--- src/rtl/btn_ctrl_pkg.sv ---
// Shared definitions for the button controller: per-channel FSM state
// encoding, default timing constants and the mode-bus width helper.
package btn_ctrl_pkg;

    // Per-channel press FSM encoding
    localparam logic [1:0] ST_IDLE   = 2'd0;
    localparam logic [1:0] ST_PRESS  = 2'd1;
    localparam logic [1:0] ST_REPEAT = 2'd2;

    // Default configuration
    localparam int DEF_N_BTN         = 3;
    localparam int DEF_N_MODE        = 2;
    localparam int DEF_DB_CYCLES     = 100000;
    localparam int DEF_HOLD_CYCLES   = 50000000;
    localparam int DEF_REPEAT_CYCLES = 10000000;

    // Width of the mode bus: at least one bit even for two modes
    function automatic int mode_width(input int n_mode);
        return (n_mode > 2) ? $clog2(n_mode) : 1;
    endfunction

endpackage

--- src/rtl/btn_db_channel.sv ---
// One button channel: 2-flop synchroniser, debounce counter, and the
// IDLE/PRESS/REPEAT FSM with hold and repeat counters. The start and fire
// strobes are next-edge indications; the top registers them into o_pulse
// together with the owner mode, so pulses land one cycle after the level rise.
module btn_db_channel
    import btn_ctrl_pkg::*;
#(
    parameter int DB_CYCLES     = DEF_DB_CYCLES,
    parameter int HOLD_CYCLES   = DEF_HOLD_CYCLES,
    parameter int REPEAT_CYCLES = DEF_REPEAT_CYCLES,
    parameter bit REPEAT_EN     = 1'b0
) (
    input  logic clk,
    input  logic rst,
    input  logic btn,
    output logic level,
    output logic start,
    output logic fire,
    output logic held
);

    localparam int DBW = $clog2(DB_CYCLES) + 1;
    localparam int HW  = $clog2(HOLD_CYCLES) + 1;
    localparam int RW  = $clog2(REPEAT_CYCLES) + 1;

    localparam logic [DBW-1:0] DB_LAST   = DBW'(DB_CYCLES - 1);
    localparam logic [DBW-1:0] DB_ONE    = DBW'(1);
    localparam logic [HW-1:0]  HOLD_LAST = HW'(HOLD_CYCLES - 1);
    localparam logic [HW-1:0]  HOLD_TOP  = HW'(HOLD_CYCLES);
    localparam logic [HW-1:0]  HOLD_ONE  = HW'(1);
    localparam logic [RW-1:0]  REP_LAST  = RW'(REPEAT_CYCLES - 1);
    localparam logic [RW-1:0]  REP_ONE   = RW'(1);

    logic [1:0]     sync_r;
    logic           level_r;
    logic [DBW-1:0] db_cnt_r;
    logic [1:0]     state_r, state_s;
    logic [HW-1:0]  hold_cnt_r, hold_s;
    logic [RW-1:0]  rep_cnt_r, rep_s;
    logic           held_r;

    // Bring the raw button into the clock domain before anything looks at it
    always_ff @(posedge clk or posedge rst) begin
        if (rst) begin
            sync_r <= 2'b00;
        end else begin
            sync_r <= {sync_r[0], btn};
        end
    end

    // Debounce: count consecutive samples that disagree with the level, toggle on the last one
    always_ff @(posedge clk or posedge rst) begin
        if (rst) begin
            level_r  <= 1'b0;
            db_cnt_r <= '0;
        end else if (sync_r[1] != level_r) begin
            if (db_cnt_r == DB_LAST) begin
                level_r  <= ~level_r;
                db_cnt_r <= '0;
            end else begin
                db_cnt_r <= db_cnt_r + DB_ONE;
            end
        end else begin
            db_cnt_r <= '0;
        end
    end

    // Next-state, counter and strobe logic; a release always wins and never pulses
    always_comb begin
        state_s = state_r;
        hold_s  = hold_cnt_r;
        rep_s   = rep_cnt_r;
        start   = 1'b0;
        fire    = 1'b0;
        case (state_r)
            ST_IDLE: begin
                hold_s = '0;
                rep_s  = '0;
                if (level_r) begin
                    state_s = ST_PRESS;
                    start   = 1'b1;
                    fire    = 1'b1;
                end else begin
                    state_s = ST_IDLE;
                end
            end
            ST_PRESS: begin
                if (!level_r) begin
                    state_s = ST_IDLE;
                    hold_s  = '0;
                    rep_s   = '0;
                end else if (REPEAT_EN && (hold_cnt_r == HOLD_LAST)) begin
                    state_s = ST_REPEAT;
                    hold_s  = '0;
                    rep_s   = '0;
                end else if (hold_cnt_r != HOLD_TOP) begin
                    hold_s = hold_cnt_r + HOLD_ONE;
                end else begin
                    hold_s = hold_cnt_r;
                end
            end
            ST_REPEAT: begin
                if (!level_r) begin
                    state_s = ST_IDLE;
                    hold_s  = '0;
                    rep_s   = '0;
                end else if (rep_cnt_r == REP_LAST) begin
                    fire  = 1'b1;
                    rep_s = '0;
                end else begin
                    rep_s = rep_cnt_r + REP_ONE;
                end
            end
            default: begin
                state_s = ST_IDLE;
                hold_s  = '0;
                rep_s   = '0;
            end
        endcase
    end

    // FSM state, counters and the registered held flag
    always_ff @(posedge clk or posedge rst) begin
        if (rst) begin
            state_r    <= ST_IDLE;
            hold_cnt_r <= '0;
            rep_cnt_r  <= '0;
            held_r     <= 1'b0;
        end else begin
            state_r    <= state_s;
            hold_cnt_r <= hold_s;
            rep_cnt_r  <= rep_s;
            held_r     <= (state_s == ST_REPEAT);
        end
    end

    assign level = level_r;
    assign held  = held_r;

endmodule

--- src/rtl/btn_mode_router.sv ---
// Debounced button router: N_BTN independent channels, each press owned by
// the mode present when it started; pulses go only to that mode's slice.
module btn_mode_router
    import btn_ctrl_pkg::*;
#(
    parameter int               N_BTN         = DEF_N_BTN,
    parameter int               N_MODE        = DEF_N_MODE,
    parameter int               DB_CYCLES     = DEF_DB_CYCLES,
    parameter int               HOLD_CYCLES   = DEF_HOLD_CYCLES,
    parameter int               REPEAT_CYCLES = DEF_REPEAT_CYCLES,
    parameter logic [N_BTN-1:0] REPEAT_MASK   = '0,
    localparam int              MW            = mode_width(N_MODE)
) (
    input  logic                    clk,
    input  logic                    rst,
    input  logic [N_BTN-1:0]        btn,
    input  logic [MW-1:0]           mode,
    output logic [N_MODE*N_BTN-1:0] o_pulse,
    output logic [N_BTN-1:0]        o_level,
    output logic [N_BTN-1:0]        o_held
);

    logic [N_BTN-1:0]        start_s;
    logic [N_BTN-1:0]        fire_s;
    logic [MW-1:0]           owner_r     [N_BTN];
    logic [MW-1:0]           owner_eff_s [N_BTN];
    logic [N_MODE*N_BTN-1:0] pulse_s;
    logic [N_MODE*N_BTN-1:0] pulse_r;

    for (genvar i = 0; i < N_BTN; i++) begin : g_ch
        btn_db_channel #(
            .DB_CYCLES    (DB_CYCLES),
            .HOLD_CYCLES  (HOLD_CYCLES),
            .REPEAT_CYCLES(REPEAT_CYCLES),
            .REPEAT_EN    (REPEAT_MASK[i])
        ) u_ch (
            .clk  (clk),
            .rst  (rst),
            .btn  (btn[i]),
            .level(o_level[i]),
            .start(start_s[i]),
            .fire (fire_s[i]),
            .held (o_held[i])
        );
    end

    // Latch the owner mode at the start of each press; later mode changes are ignored
    always_ff @(posedge clk or posedge rst) begin
        if (rst) begin
            for (int i = 0; i < N_BTN; i++) begin
                owner_r[i] <= '0;
            end
        end else begin
            for (int i = 0; i < N_BTN; i++) begin
                owner_r[i] <= start_s[i] ? mode : owner_r[i];
            end
        end
    end

    // Route each strobe to its owner slice; owners >= N_MODE match no slice and are dropped
    always_comb begin
        pulse_s = '0;
        for (int i = 0; i < N_BTN; i++) begin
            owner_eff_s[i] = start_s[i] ? mode : owner_r[i];
            for (int m = 0; m < N_MODE; m++) begin
                pulse_s[m*N_BTN + i] = fire_s[i] && (owner_eff_s[i] == MW'(m));
            end
        end
    end

    // Registered pulse outputs
    always_ff @(posedge clk or posedge rst) begin
        if (rst) begin
            pulse_r <= '0;
        end else begin
            pulse_r <= pulse_s;
        end
    end

    assign o_pulse = pulse_r;

endmodule
--- config.mk ---
export PLATFORM = asap7
export DESIGN_NAME = btn_mode_router
export DESIGN_NICKNAME = d
export VERILOG_FILES = /design/src/rtl/btn_ctrl_pkg.sv /design/src/rtl/btn_db_channel.sv /design/src/rtl/btn_mode_router.sv
export SDC_FILE = /design/constraint.sdc
export NUM_CORES = 1
export LEC_CHECK = 0
export ABC_AREA = 1
export BUFFER_PORTS_ARGS = -buffer_cell BUFx2_ASAP7_75t_R
export CORE_MARGIN = 0.5
export CORE_UTILIZATION = 55
export CORNER = TC
export DETAILED_ROUTE_END_ITERATION = 10
export GPL_TIMING_DRIVEN = 1
export PLACE_DENSITY = 0.73
export SYNTH_ARGS = -nofsm -noshare
export SYNTH_HDL_FRONTEND = slang
export SYNTH_SLANG_ARGS = --single-unit
--- constraint.sdc ---
# times in ps, capacitances in fF
create_clock -name clk -period 1330 [get_ports clk]
set_clock_uncertainty 15 [all_clocks]
set_input_delay 266 -clock clk [delete_from_list [all_inputs] [get_ports clk]]
set_output_delay 266 -clock clk [all_outputs]
set_load 0.5 [all_outputs]
==> results of run 1 <==
==> placed cells by master, fill, tap and decap left out, types with 25 or more instances in the layout <==
master / Yosys / layout
AND2x2: 50 / 50
AND3x1: 52 / 52
AOI21x1: 34 / 34
DFFASRHQNx1: 153 / 153
INVx1: 140 / 139
NAND2x1: 156 / 156
NAND3x1: 34 / 34
NOR2x1: 177 / 177
NOR3x1: 27 / 27
OA21x2: 26 / 26
OAI21x1: 38 / 38
TIEHIx1: 1 / 153
XOR2x2: 25 / 25
==> power groups by stage <==
stage          registers, W  clock network, W   logic (W)
5_1_grt           0.0000777          0.000131   0.0000102
3_5_place_dp      0.0000797                 0  0.00000927
3_3_place_gp      0.0000797                 0  0.00000925
6_report          0.0000777          0.000125  0.00000936
4_1_cts           0.0000778          0.000127  0.00000929
2_1_floorplan     0.0000796                 0  0.00000794
==> critical path: cells and delay by family, from the launching register on <==
family                 cells  cell delay (ps)
buffers and inverters      2               68
flip-flops                 1               78
==> synth_stat cells, drive strengths merged <==
cell	count
DFFASRHQN	153
TIEHI	1
OAI22	5
AND3	52
NAND2	161
XNOR2	11
OR3	14
BUF	17
OR2	5
AND2	51
AOI211	6
INV	149
OA21	26
AOI21	34
AO21	20
AND4	14
OR4	9
NOR2	186
OAI21	38
NOR3	33
XOR2	25
NAND3	36
AO22	1
==> layer usage <==
metal  routed length [microns]  vias to the layer above  track usage, %
M7                           0                        -               0
M6                           0                        0               0
M5                          27                        0            1.89
M4                         139                       26            1.67
M3                        1160                      317            20.1
M2                         964                     5025            25.2
M1                           -                     3491               -
==> flip-flops by register name (all words and copies together), names as in the netlist <==
signal and cells:
g_ch.u_ch.db_cnt_r 54, g_ch.u_ch.held 3, g_ch.u_ch.level 3, g_ch.u_ch.rep_cnt_r 75
g_ch.u_ch.state_r 3, g_ch.u_ch.sync_r 6, o_pulse 6, owner_r 3
==> metrics by stage <==
| step | total power, W | instances | hold slack, ps | cell area [sq um] |
|---|---|---|---|---|
| 2_1_floorplan | 0.0000876 | 1199 | 31.6 | 150 |
| 3_3_place_gp | 0.0000889 | 1318 | 31.9 | 153 |
| 3_5_place_dp | 0.0000889 | 1318 | 32.3 | 153 |
| 4_1_cts | 0.000214 | 1350 | 32.1 | 158 |
| 5_1_grt | 0.000219 | 1350 | 33.4 | 158 |
| 6_report | 0.000212 | 1350 | 31.6 | 158 |
==> logic make-up after synthesis <==
logic type | synth area share (%)
AND/OR/NAND/NOR | 39.3
AO/OA/AOI/OAI | 10.3
flip-flops | 40.5
buffers and inverters | 5.88
XOR/XNOR | 4.03
other | 0.0305
==> cell type report <==
cell class              count  area, sq um  share of cell area [%]
flip-flops and latches    153         58.0                    36.6
well taps                 118         3.44                    2.17
multi-input cells         727         76.9                    48.5
tie cells                 153         6.69                    4.23
clock buffers              24         4.51                    2.85
clock inverters             8        0.685                   0.433
repair buffers             18         1.33                   0.838
inverters                 149         6.81                    4.30
==> worst paths after layout <==
path	slack [ps]	end	startpoint
worst max-delay path	819	o_held[1]	g_ch[1].u_ch.held
worst min-delay path	32	g_ch[1].u_ch.sync_r[1]	g_ch[1].u_ch.sync_r[0]
worst min register to register	32	g_ch[1].u_ch.sync_r[1]	g_ch[1].u_ch.sync_r[0]
max in group asynchronous	892	g_ch[1].u_ch.rep_cnt_r[22]	rst
worst max register to register	956	g_ch[1].u_ch.rep_cnt_r[6]	g_ch[1].u_ch.level
min in group asynchronous	203	g_ch[2].u_ch.held	rst
==> results.cfg, run 1 <==
[worst_hold_path]
hold_class = reg2reg
whs_path_depth = 1

[yosys]
synth_cell_types = 34
yosysWarnings = 1
ys_top_cells_by_area = DFFASRHQNx1 40%, NOR2x1 11%, NAND2x1 9.5%, INVx1 4.3%, NAND3x1 3.8%
synthCells = 1047
synth_top_area_share_pct = 40.5
syn_avg_cell_area_sq_um = 0.137
syn_area_sq_um = 143
synth-seq-cells = 153
synth_seq_area_share_pct = 40.5
synth_top_area_cell = DFFASRHQNx1

[floorplanning]
dieArea_sq_um = 294
num_rows = 59
start_util_pct = 55.9
io_pins = 18
die_h_microns = 17.1
core_area_sq_um = 256
die_x_microns = 17.1

[route]
drt_iter0_drc = 186
first_pass_iters = 4
routed_wl_mm = 2.30
detail-route-antenna-nets = 0
drc = 0
wire_per_inst_microns = 1.70
vias_per_cell = 6.56
dr_total_vias = 8859

[clock_network]
cts_htree_levels = 4
clkLatencyLatePin_ps = 86
cts_setup_buffers = 0
clk_pin_slew_ps = 16
post_cts_resized = 0
cts_inserted_buffers = 17
cts.sinks = 153
clockBufferDepth = 2
cts_tree = done
ctsHoldBuffers = 0
cts_root_buf = BUFx4

[sta]
setup_viol_count_final = 0
setup_tns_ps = 0
setup_ws_ps = 819
grt_setup_unrepaired = no
period_needed_ps = 511
max_freq_ghz = 1.96
slew_violations = 0
finalHoldViolCount = 0
maxSlewHeadroom_pct = 27.0
worst_pin_slew_ps = 233
fin_crit_sh_pct = 38.4

[placement]
dp_slack_ps = 827
place.gp.congestion = 0.563
port_buffers = 17
hpwl_mm = 1.74

[pwr]
p_leak_nw = 106
p_per_area_mw_per_mm2 = 1340
p_int_w = 0.000150
p_clk_share_pct = 59.0
peakVddDrop_uv = 695
pwr-share-comb_pct = 4.4
switching_share_pct = 29.2
seqPwrFrac_pct = 36.6
p_sw_w = 0.0000621

[setup_path]
reg2reg_depth = 6
worstPathArrival_ps = 230
cp.required_ps = 1049
worstPathCellList = INVx1 > BUFx2
cp-start-kind = register
slowest_stage = DFFASRHQNx1
path_max_fanout = 5
slowest_delay_ps = 78
critical_path_class = reg2out
crit_path_end_kind = primary output

[layout]
layout.nets = 1225
areaGrowthSynthToFinish_pct = 10.5
final_util_pct = 61.8
n_antenna_cell = 0
fill_cells = 1397
drive_above_1_share_pct = 16.2

[run]
cap_violations = 0

[grt]
overflow = 0
grt.total_usage_pct = 9.95
grt_pass1_vias = 8332
grt_max_degree = 82
grt_pass1_wl_mm = 3.92

[run_status]
outcome = completed
Power figures use the tool's default switching activity.
==> inputs of run 2 (changes only) <==
--- a/config.mk
+++ b/config.mk
@@ -5,14 +5,14 @@
 export SDC_FILE = /design/constraint.sdc
 export NUM_CORES = 1
 export LEC_CHECK = 0
-export ABC_AREA = 1
+export ABC_AREA = 0
 export BUFFER_PORTS_ARGS = -buffer_cell BUFx2_ASAP7_75t_R
 export CORE_MARGIN = 0.5
 export CORE_UTILIZATION = 55
 export CORNER = TC
 export DETAILED_ROUTE_END_ITERATION = 10
 export GPL_TIMING_DRIVEN = 1
-export PLACE_DENSITY = 0.73
+export PLACE_DENSITY = 0.74
 export SYNTH_ARGS = -nofsm -noshare
 export SYNTH_HDL_FRONTEND = slang
 export SYNTH_SLANG_ARGS = --single-unit
==> constraint.sdc (replaced) <==
# times in ps, capacitances in fF
create_clock -name clk -period 505 [get_ports clk]
set_clock_uncertainty 15 [all_clocks]
set_input_delay 101 -clock clk [delete_from_list [all_inputs] [get_ports clk]]
set_output_delay 101 -clock clk [all_outputs]
set_load 0.5 [all_outputs]
==> run 2 against run 1 <==
  * Sequential share of layout area is 11 points higher
  * Critical path depth is 4 higher
  * Area after synthesis is 25% lower
  * Worst hold slack worse by 12 ps
  * Final area is 22% lower
  * Sequential cell count stayed put
  * Die area is 24% lower
  * Global-route usage is 0.60 points lower
  * Largest power group unchanged
==> results.cfg, run 2 <==
[grt]
grt_pass1_vias = 6248
grt.total_usage_pct = 9.35
grt_pass1_wl_mm = 2.80
grt_max_degree = 84
overflow = 0

[setup_path]
worstSetupStartpoint = g_ch[1].u_ch.db_cnt_r[0]
crit_path_end_kind = register
worstPathCellList = OR5x1 > OR4x1 > OR4x1 > OR4x1 > XOR2x2 > AND2x4
reg2reg_depth = 6
slowest_stage = DFFASRHQNx1
worstPathArrival_ps = 455
critical_path_class = reg2reg
critical_path.most_common_cell = OR4x1
cp.required_ps = 559
cp-start-kind = register
path_max_fanout = 6
critPathTopFamily = simple AND/OR/NAND/NOR gates
slowest_delay_ps = 77
path_depth = 6
rr_endpoint = g_ch[1].u_ch.db_cnt_r[16]
r2r_start = g_ch[1].u_ch.db_cnt_r[0]
rrSetupSlack_ps = 104
path_buf_inv = 0

[placement]
port_buffers = 17
dp_slack_ps = 108
place_area_sq_um = 117
hpwl_mm = 1.14
place.gp.congestion = 0.553

[yosys]
syn_area_sq_um = 108
synth_seq_area_share_pct = 53.9
synth_common_cells = 153 x DFFASRHQNx1, 81 x AND3x1, 61 x OR3x1, 52 x AND2x2, 52 x INVx1
ys_top_cells_by_area = DFFASRHQNx1 54%, AND3x1 6.6%, XOR2x2 6.0%, OR3x1 5.0%, OAI21x1 4.7%
synth-seq-cells = 153
synth-main-ff-cell = DFFASRHQNx1
yosysWarnings = 1
syn_avg_cell_area_sq_um = 0.159
synth_fa_ha_area_share_pct = 0
synth_top_area_share_pct = 53.9
synth_top_area_cell = DFFASRHQNx1
synth-simple-area-share_pct = 28.1
synth_cell_types = 26
synth_compound_gate_area_share_pct = 7.60
synth_most_common_cell = DFFASRHQNx1
synth_comb_area_leader = simple AND/OR/NAND/NOR gates
synthCells = 675
synthArstFlopShare_pct = 100
synthXorXnorAreaFrac_pct = 6.85

[sta]
finalHoldViolCount = 0
max_freq_ghz = 2.50
fin_crit_sh_pct = 79.3
period_needed_ps = 401
worst_pin_slew_ps = 188
setup_tns_ps = 0
maxSlewHeadroom_pct = 41.2
setup_ws_ps = 104
slew_violations = 0
setup_viol_count_final = 0
fin_hold_ws_ps = 19.7
grt_setup_unrepaired = no

[worst_hold_path]
holdPathEnd = g_ch[1].u_ch.sync_r[0]
hold_class = in2reg
whs_path_depth = 2
hp-start = btn[1]

[pwr]
switching_share_pct = 28.9
p_leak_nw = 84.5
p_int_w = 0.000394
seqPwrFrac_pct = 36.9
peakVddDrop_uv = 2060
p_per_area_mw_per_mm2 = 4520
p_sw_w = 0.000161
pwr-share-comb_pct = 4.4
p_clk_share_pct = 58.7

[layout]
final_util_pct = 64.0
areaGrowthSynthToFinish_pct = 14.1
largest_reg_flops = 75
fill_cells = 965
drive_above_1_share_pct = 22.0
layout.nets = 853
n_antenna_cell = 0
top_register = g_ch.u_ch.rep_cnt_r
reg_top3 = g_ch.u_ch.rep_cnt_r (75), g_ch.u_ch.db_cnt_r (54)
layout_common_cells = 153 x DFFASRHQNx1, 153 x TIEHIx1, 81 x AND3x1
multi_input_area_sq_um = 45.8
register_area_sq_um = 58.0
postLayoutCellArea_sq_um = 123

[clock_network]
cts_inserted_buffers = 17
post_cts_resized = 0
cts_tree = done
clkLatencyLatePin_ps = 85
cts.sinks = 153
cts_htree_levels = 4
clk_pin_slew_ps = 15
cts_setup_buffers = 0
clockBufferDepth = 2
cts_root_buf = BUFx4

[floorplanning]
die_h_microns = 15.0
die_x_microns = 15.0
dieArea_sq_um = 225
num_rows = 51
start_util_pct = 56.1
core_area_sq_um = 192
io_pins = 18

[route]
wl_m4_microns = 100
wl_m2_microns = 630
vias_per_cell = 6.97
drc = 0
dr_total_vias = 6695
first_pass_iters = 4
wl_m3_microns = 895
routed_wl_mm = 1.65
wire_per_inst_microns = 1.72
detail-route-antenna-nets = 0
drt_iter0_drc = 217

[run_status]
outcome = completed

[run]
cap_violations = 0
## run 2: changes by cell type in the layout (fill, tap and decap cells not counted), sizes merged, moves of 21 or more
cell	before	now
AND3	52	82
AOI21	34	3
INV	157	59
NAND2	161	41
NAND3	36	0
NOR2	186	14
NOR3	33	0
OR3	14	61
OR4	9	30
## run 2: worst reg2reg max path, stage by stage, from the launching register on
cell         delay [ps]
DFFASRHQNx1          77
OR5x1                64
OR4x1                59
OR4x1                58
OR4x1                55
XOR2x2               40
AND2x4               18
## run 2: logic make-up after synthesis
| group | Yosys count |
|---|---|
| xor gates and xnor gates | 46 |
| and+or+nand+nor | 332 |
| DFF | 153 |
| other | 1 |
| AOI/OAI and AO/OA | 70 |
| buffers and inverters | 73 |
## run 2: metrics by stage
| stage | instances | power [W] |
|---|---|---|
| after global placement | 927 | 0.000233 |
| after CTS | 959 | 0.000558 |
| final | 961 | 0.000555 |
| after global routing | 961 | 0.000571 |
| after detailed placement | 927 | 0.000233 |
| after floorplan | 827 | 0.000230 |
## run 2: repair_timing
item | 4_1_cts | 5_1_grt
endpoints found under the hold margin | 1 | 2
hold buffers | 1 | 2
setup endpoints to repair | 0 | 0
## run 2: area by class of cell
class	instances	area share, %
flip-flops and latches	153	47.2
multi-input cells	448	37.3
tie cells	153	5.45
clock buffers	23	3.61
well taps	102	2.42
inverters	52	1.89
repair buffers	22	1.42
clock inverters	8	0.724
## run 2: worst max path at each step
stage,endpoint,slack (ps)
after floorplan,g_ch[1].u_ch.db_cnt_r[16],121
after detailed placement,g_ch[1].u_ch.db_cnt_r[16],108
after CTS,g_ch[1].u_ch.db_cnt_r[16],105
after global placement,g_ch[1].u_ch.db_cnt_r[16],112
final,g_ch[1].u_ch.db_cnt_r[16],104
after global routing,g_ch[1].u_ch.db_cnt_r[16],97
## run 2: power by group through the flow
stage | registers [W] | clock network [W] | logic, W
after CTS | 0.000205 | 0.000330 | 0.0000239
after detailed placement | 0.000210 | 0 | 0.0000237
after global routing | 0.000205 | 0.000340 | 0.0000266
final | 0.000205 | 0.000326 | 0.0000245
after floorplan | 0.000209 | 0 | 0.0000205
after global placement | 0.000209 | 0 | 0.0000236
## run 2: routing by layer
metal	vias up	part of all wire, %	GRT usage (%)
M3	290	54	19.7
M4	24	6.1	1.96
M5	0	1.4	2.53
M7	-	0	0
M2	3865	38	21.7
M6	0	0	0
M1	2516	-	-
==> inputs of run 3 (changes only) <==
--- a/config.mk
+++ b/config.mk
@@ -5,14 +5,14 @@
 export SDC_FILE = /design/constraint.sdc
 export NUM_CORES = 1
 export LEC_CHECK = 0
-export ABC_AREA = 0
+export ABC_AREA = 1
 export BUFFER_PORTS_ARGS = -buffer_cell BUFx2_ASAP7_75t_R
 export CORE_MARGIN = 0.5
 export CORE_UTILIZATION = 55
 export CORNER = TC
 export DETAILED_ROUTE_END_ITERATION = 10
 export GPL_TIMING_DRIVEN = 1
-export PLACE_DENSITY = 0.74
+export PLACE_DENSITY = 0.76
 export SYNTH_ARGS = -nofsm -noshare
 export SYNTH_HDL_FRONTEND = slang
 export SYNTH_SLANG_ARGS = --single-unit
==> constraint.sdc (replaced) <==
# times in ps, capacitances in fF
create_clock -name clk -period 330 [get_ports clk]
set_clock_uncertainty 15 [all_clocks]
set_input_delay 66 -clock clk [delete_from_list [all_inputs] [get_ports clk]]
set_output_delay 66 -clock clk [all_outputs]
set_load 0.5 [all_outputs]
==> run 3 against run 2 <==
  * Worst setup slack lost 88 ps
  * Sequential share of layout area shrank 11 points
  * Sequential power grew 53%
  * Critical path depth grew 2
  * First-iteration DRC count grew 0.92%
  * Core utilization shrank 0.80 points
  * Critical path type unchanged
  * Largest power group unchanged
  * Wire length grew 43%
  * Global-route usage grew 0.86 points
  * Die area grew 31%
  * Cell count grew 45%
  * Count of clock-buffer cells in the layout is the same
  * Worst hold slack lost 3.8 ps
  * Highest routed layer unchanged
==> results.cfg, run 3 (same netlist as run 1, synthesis figures left out) <==
[layout]
drive_above_1_share_pct = 19.0
layout_common_cells = 177 x NOR2x1, 156 x NAND2x1, 153 x DFFASRHQNx1, 153 x TIEHIx1, 139 x INVx1
layout_commonest_cell = NOR2x1
top_register = g_ch.u_ch.rep_cnt_r
largest_reg_flops = 75
fill_cells = 1340
register_area_sq_um = 58.0
n_antenna_cell = 0
multi_input_area_sq_um = 76.9
layout.nets = 1268
reg_top3 = g_ch.u_ch.rep_cnt_r (75), g_ch.u_ch.db_cnt_r (54)
areaGrowthSynthToFinish_pct = 13.1
postLayoutCellArea_sq_um = 162

[sta]
worst_pin_slew_ps = 114
fin_hold_ws_ps = 15.8
setup_tns_ps = 0
finalHoldViolCount = 0
grt_setup_unrepaired = no
setup_ws_ps = 16.0
slew_violations = 0
fin_crit_sh_pct = 95.1
period_needed_ps = 314
max_freq_ghz = 3.18
maxSlewHeadroom_pct = 64.3
setup_viol_count_final = 0

[setup_path]
rrSetupSlack_ps = 16
crit_path_end_kind = register
worstPathCellList = NOR2x1 > NAND2x1 > NOR2x1 > INVx1 > NOR2x1 > AOI21x1 > INVx1 > AOI21x1
critical_path_class = reg2reg
critPathTopFamily = simple AND/OR/NAND/NOR gates
slowest_delay_ps = 67
cp-start-kind = register
worstPathArrival_ps = 365
path_max_fanout = 6
critical_path.most_common_cell = NOR2x1
reg2reg_depth = 8
path_buf_inv = 2
r2r_start = g_ch[2].u_ch.db_cnt_r[0]
rr_endpoint = g_ch[2].u_ch.db_cnt_r[10]
slowest_stage = DFFASRHQNx1
cp.required_ps = 381

[placement]
place_area_sq_um = 156
port_buffers = 17
place.gp.congestion = 0.560
hpwl_mm = 1.83
dp_slack_ps = 16.0

[pwr]
p_leak_nw = 113
peakVddDrop_uv = 3710
p_per_area_mw_per_mm2 = 5310
power_w = 0.000860

[grt]
grt.total_usage_pct = 10.2
busiest_layer = M2
grtUsagem2_pct = 24.7
overflow = 0
grt_pass1_vias = 8409
m4_usage_pct = 2.11
grt_util_m3_pct = 21.3
grt_pass1_wl_mm = 4.02
grt_max_degree = 45

[clock_network]
clockBufferDepth = 2
clkLatencyLatePin_ps = 87
cts_setup_buffers = 0
cts_htree_levels = 4
cts_inserted_buffers = 17
clk_pin_slew_ps = 16
cts_tree = done
ctsHoldBuffers = 11
cts.sinks = 153
cts_root_buf = BUFx4
post_cts_resized = 0

[floorplanning]
die_x_microns = 17.1
io_pins = 18
num_rows = 59
die_h_microns = 17.1
start_util_pct = 55.9
core_area_sq_um = 256
dieArea_sq_um = 294

[worst_hold_path]
hold_class = in2reg
whs_path_depth = 4
holdPathEnd = g_ch[1].u_ch.sync_r[0]
hp-start = btn[1]

[run_status]
outcome = completed

[route]
drc = 0
routed_wl_mm = 2.37
drt_iter0_drc = 219
first_pass_iters = 4
vias_per_cell = 6.59
wire_per_inst_microns = 1.70
detail-route-antenna-nets = 0
dr_total_vias = 9171

[run]
cap_violations = 0
## run 3: per-stage QoR
stage | std cells | util, %
final | 1392 | 63.2
after global routing | 1392 | 63.2
after CTS | 1391 | 63.2
after detailed placement | 1349 | 60.9
after global placement | 1349 | 60.9
after floorplan | 1199 | -
## run 3: worst register-to-register path: cells and delay by family, from the launching register on
| kind | cells | stage delay, ps |
|---|---|---|
| AOI/OAI and AO/OA | 2 | 46 |
| buffers and inverters | 2 | 52 |
| DFF | 1 | 67 |
| and+or+nand+nor | 4 | 114 |
## run 3: final cells by class
type | count | area share [%]
multi-input combinational | 727 | 47.4
sequential | 153 | 35.8
inverter | 149 | 4.20
tie | 153 | 4.13
timing repair buffer | 61 | 3.17
clock buffer | 23 | 2.74
tap | 118 | 2.12
clock inverter | 8 | 0.450
## run 3: power by group
group | internal [W] | switching, W | total, W
sequential | 0.000310 | 0.00000294 | 0.000313
clock | 0.000287 | 0.000219 | 0.000505
combinational | 0.00000885 | 0.0000327 | 0.0000416
## run 3: worst max-delay path by stage
stage / start / end / depth (start not counted)
2_1_floorplan: g_ch[0].u_ch.level / g_ch[0].u_ch.rep_cnt_r[13] / 8
3_3_place_gp: g_ch[0].u_ch.rep_cnt_r[4] / g_ch[0].u_ch.rep_cnt_r[16] / 7
3_5_place_dp: g_ch[2].u_ch.db_cnt_r[0] / g_ch[2].u_ch.db_cnt_r[10] / 8
4_1_cts: g_ch[2].u_ch.db_cnt_r[0] / g_ch[2].u_ch.db_cnt_r[10] / 8
5_1_grt: g_ch[1].u_ch.rep_cnt_r[0] / g_ch[1].u_ch.rep_cnt_r[6] / 8
6_report: g_ch[2].u_ch.db_cnt_r[0] / g_ch[2].u_ch.db_cnt_r[10] / 8
## run 3: per-layer routing
metal,wire (microns),share of wire [%]
M2,919,39
M3,1260,53
M4,164,6.9
M5,23,0.97
M6,0,0
M7,0,0
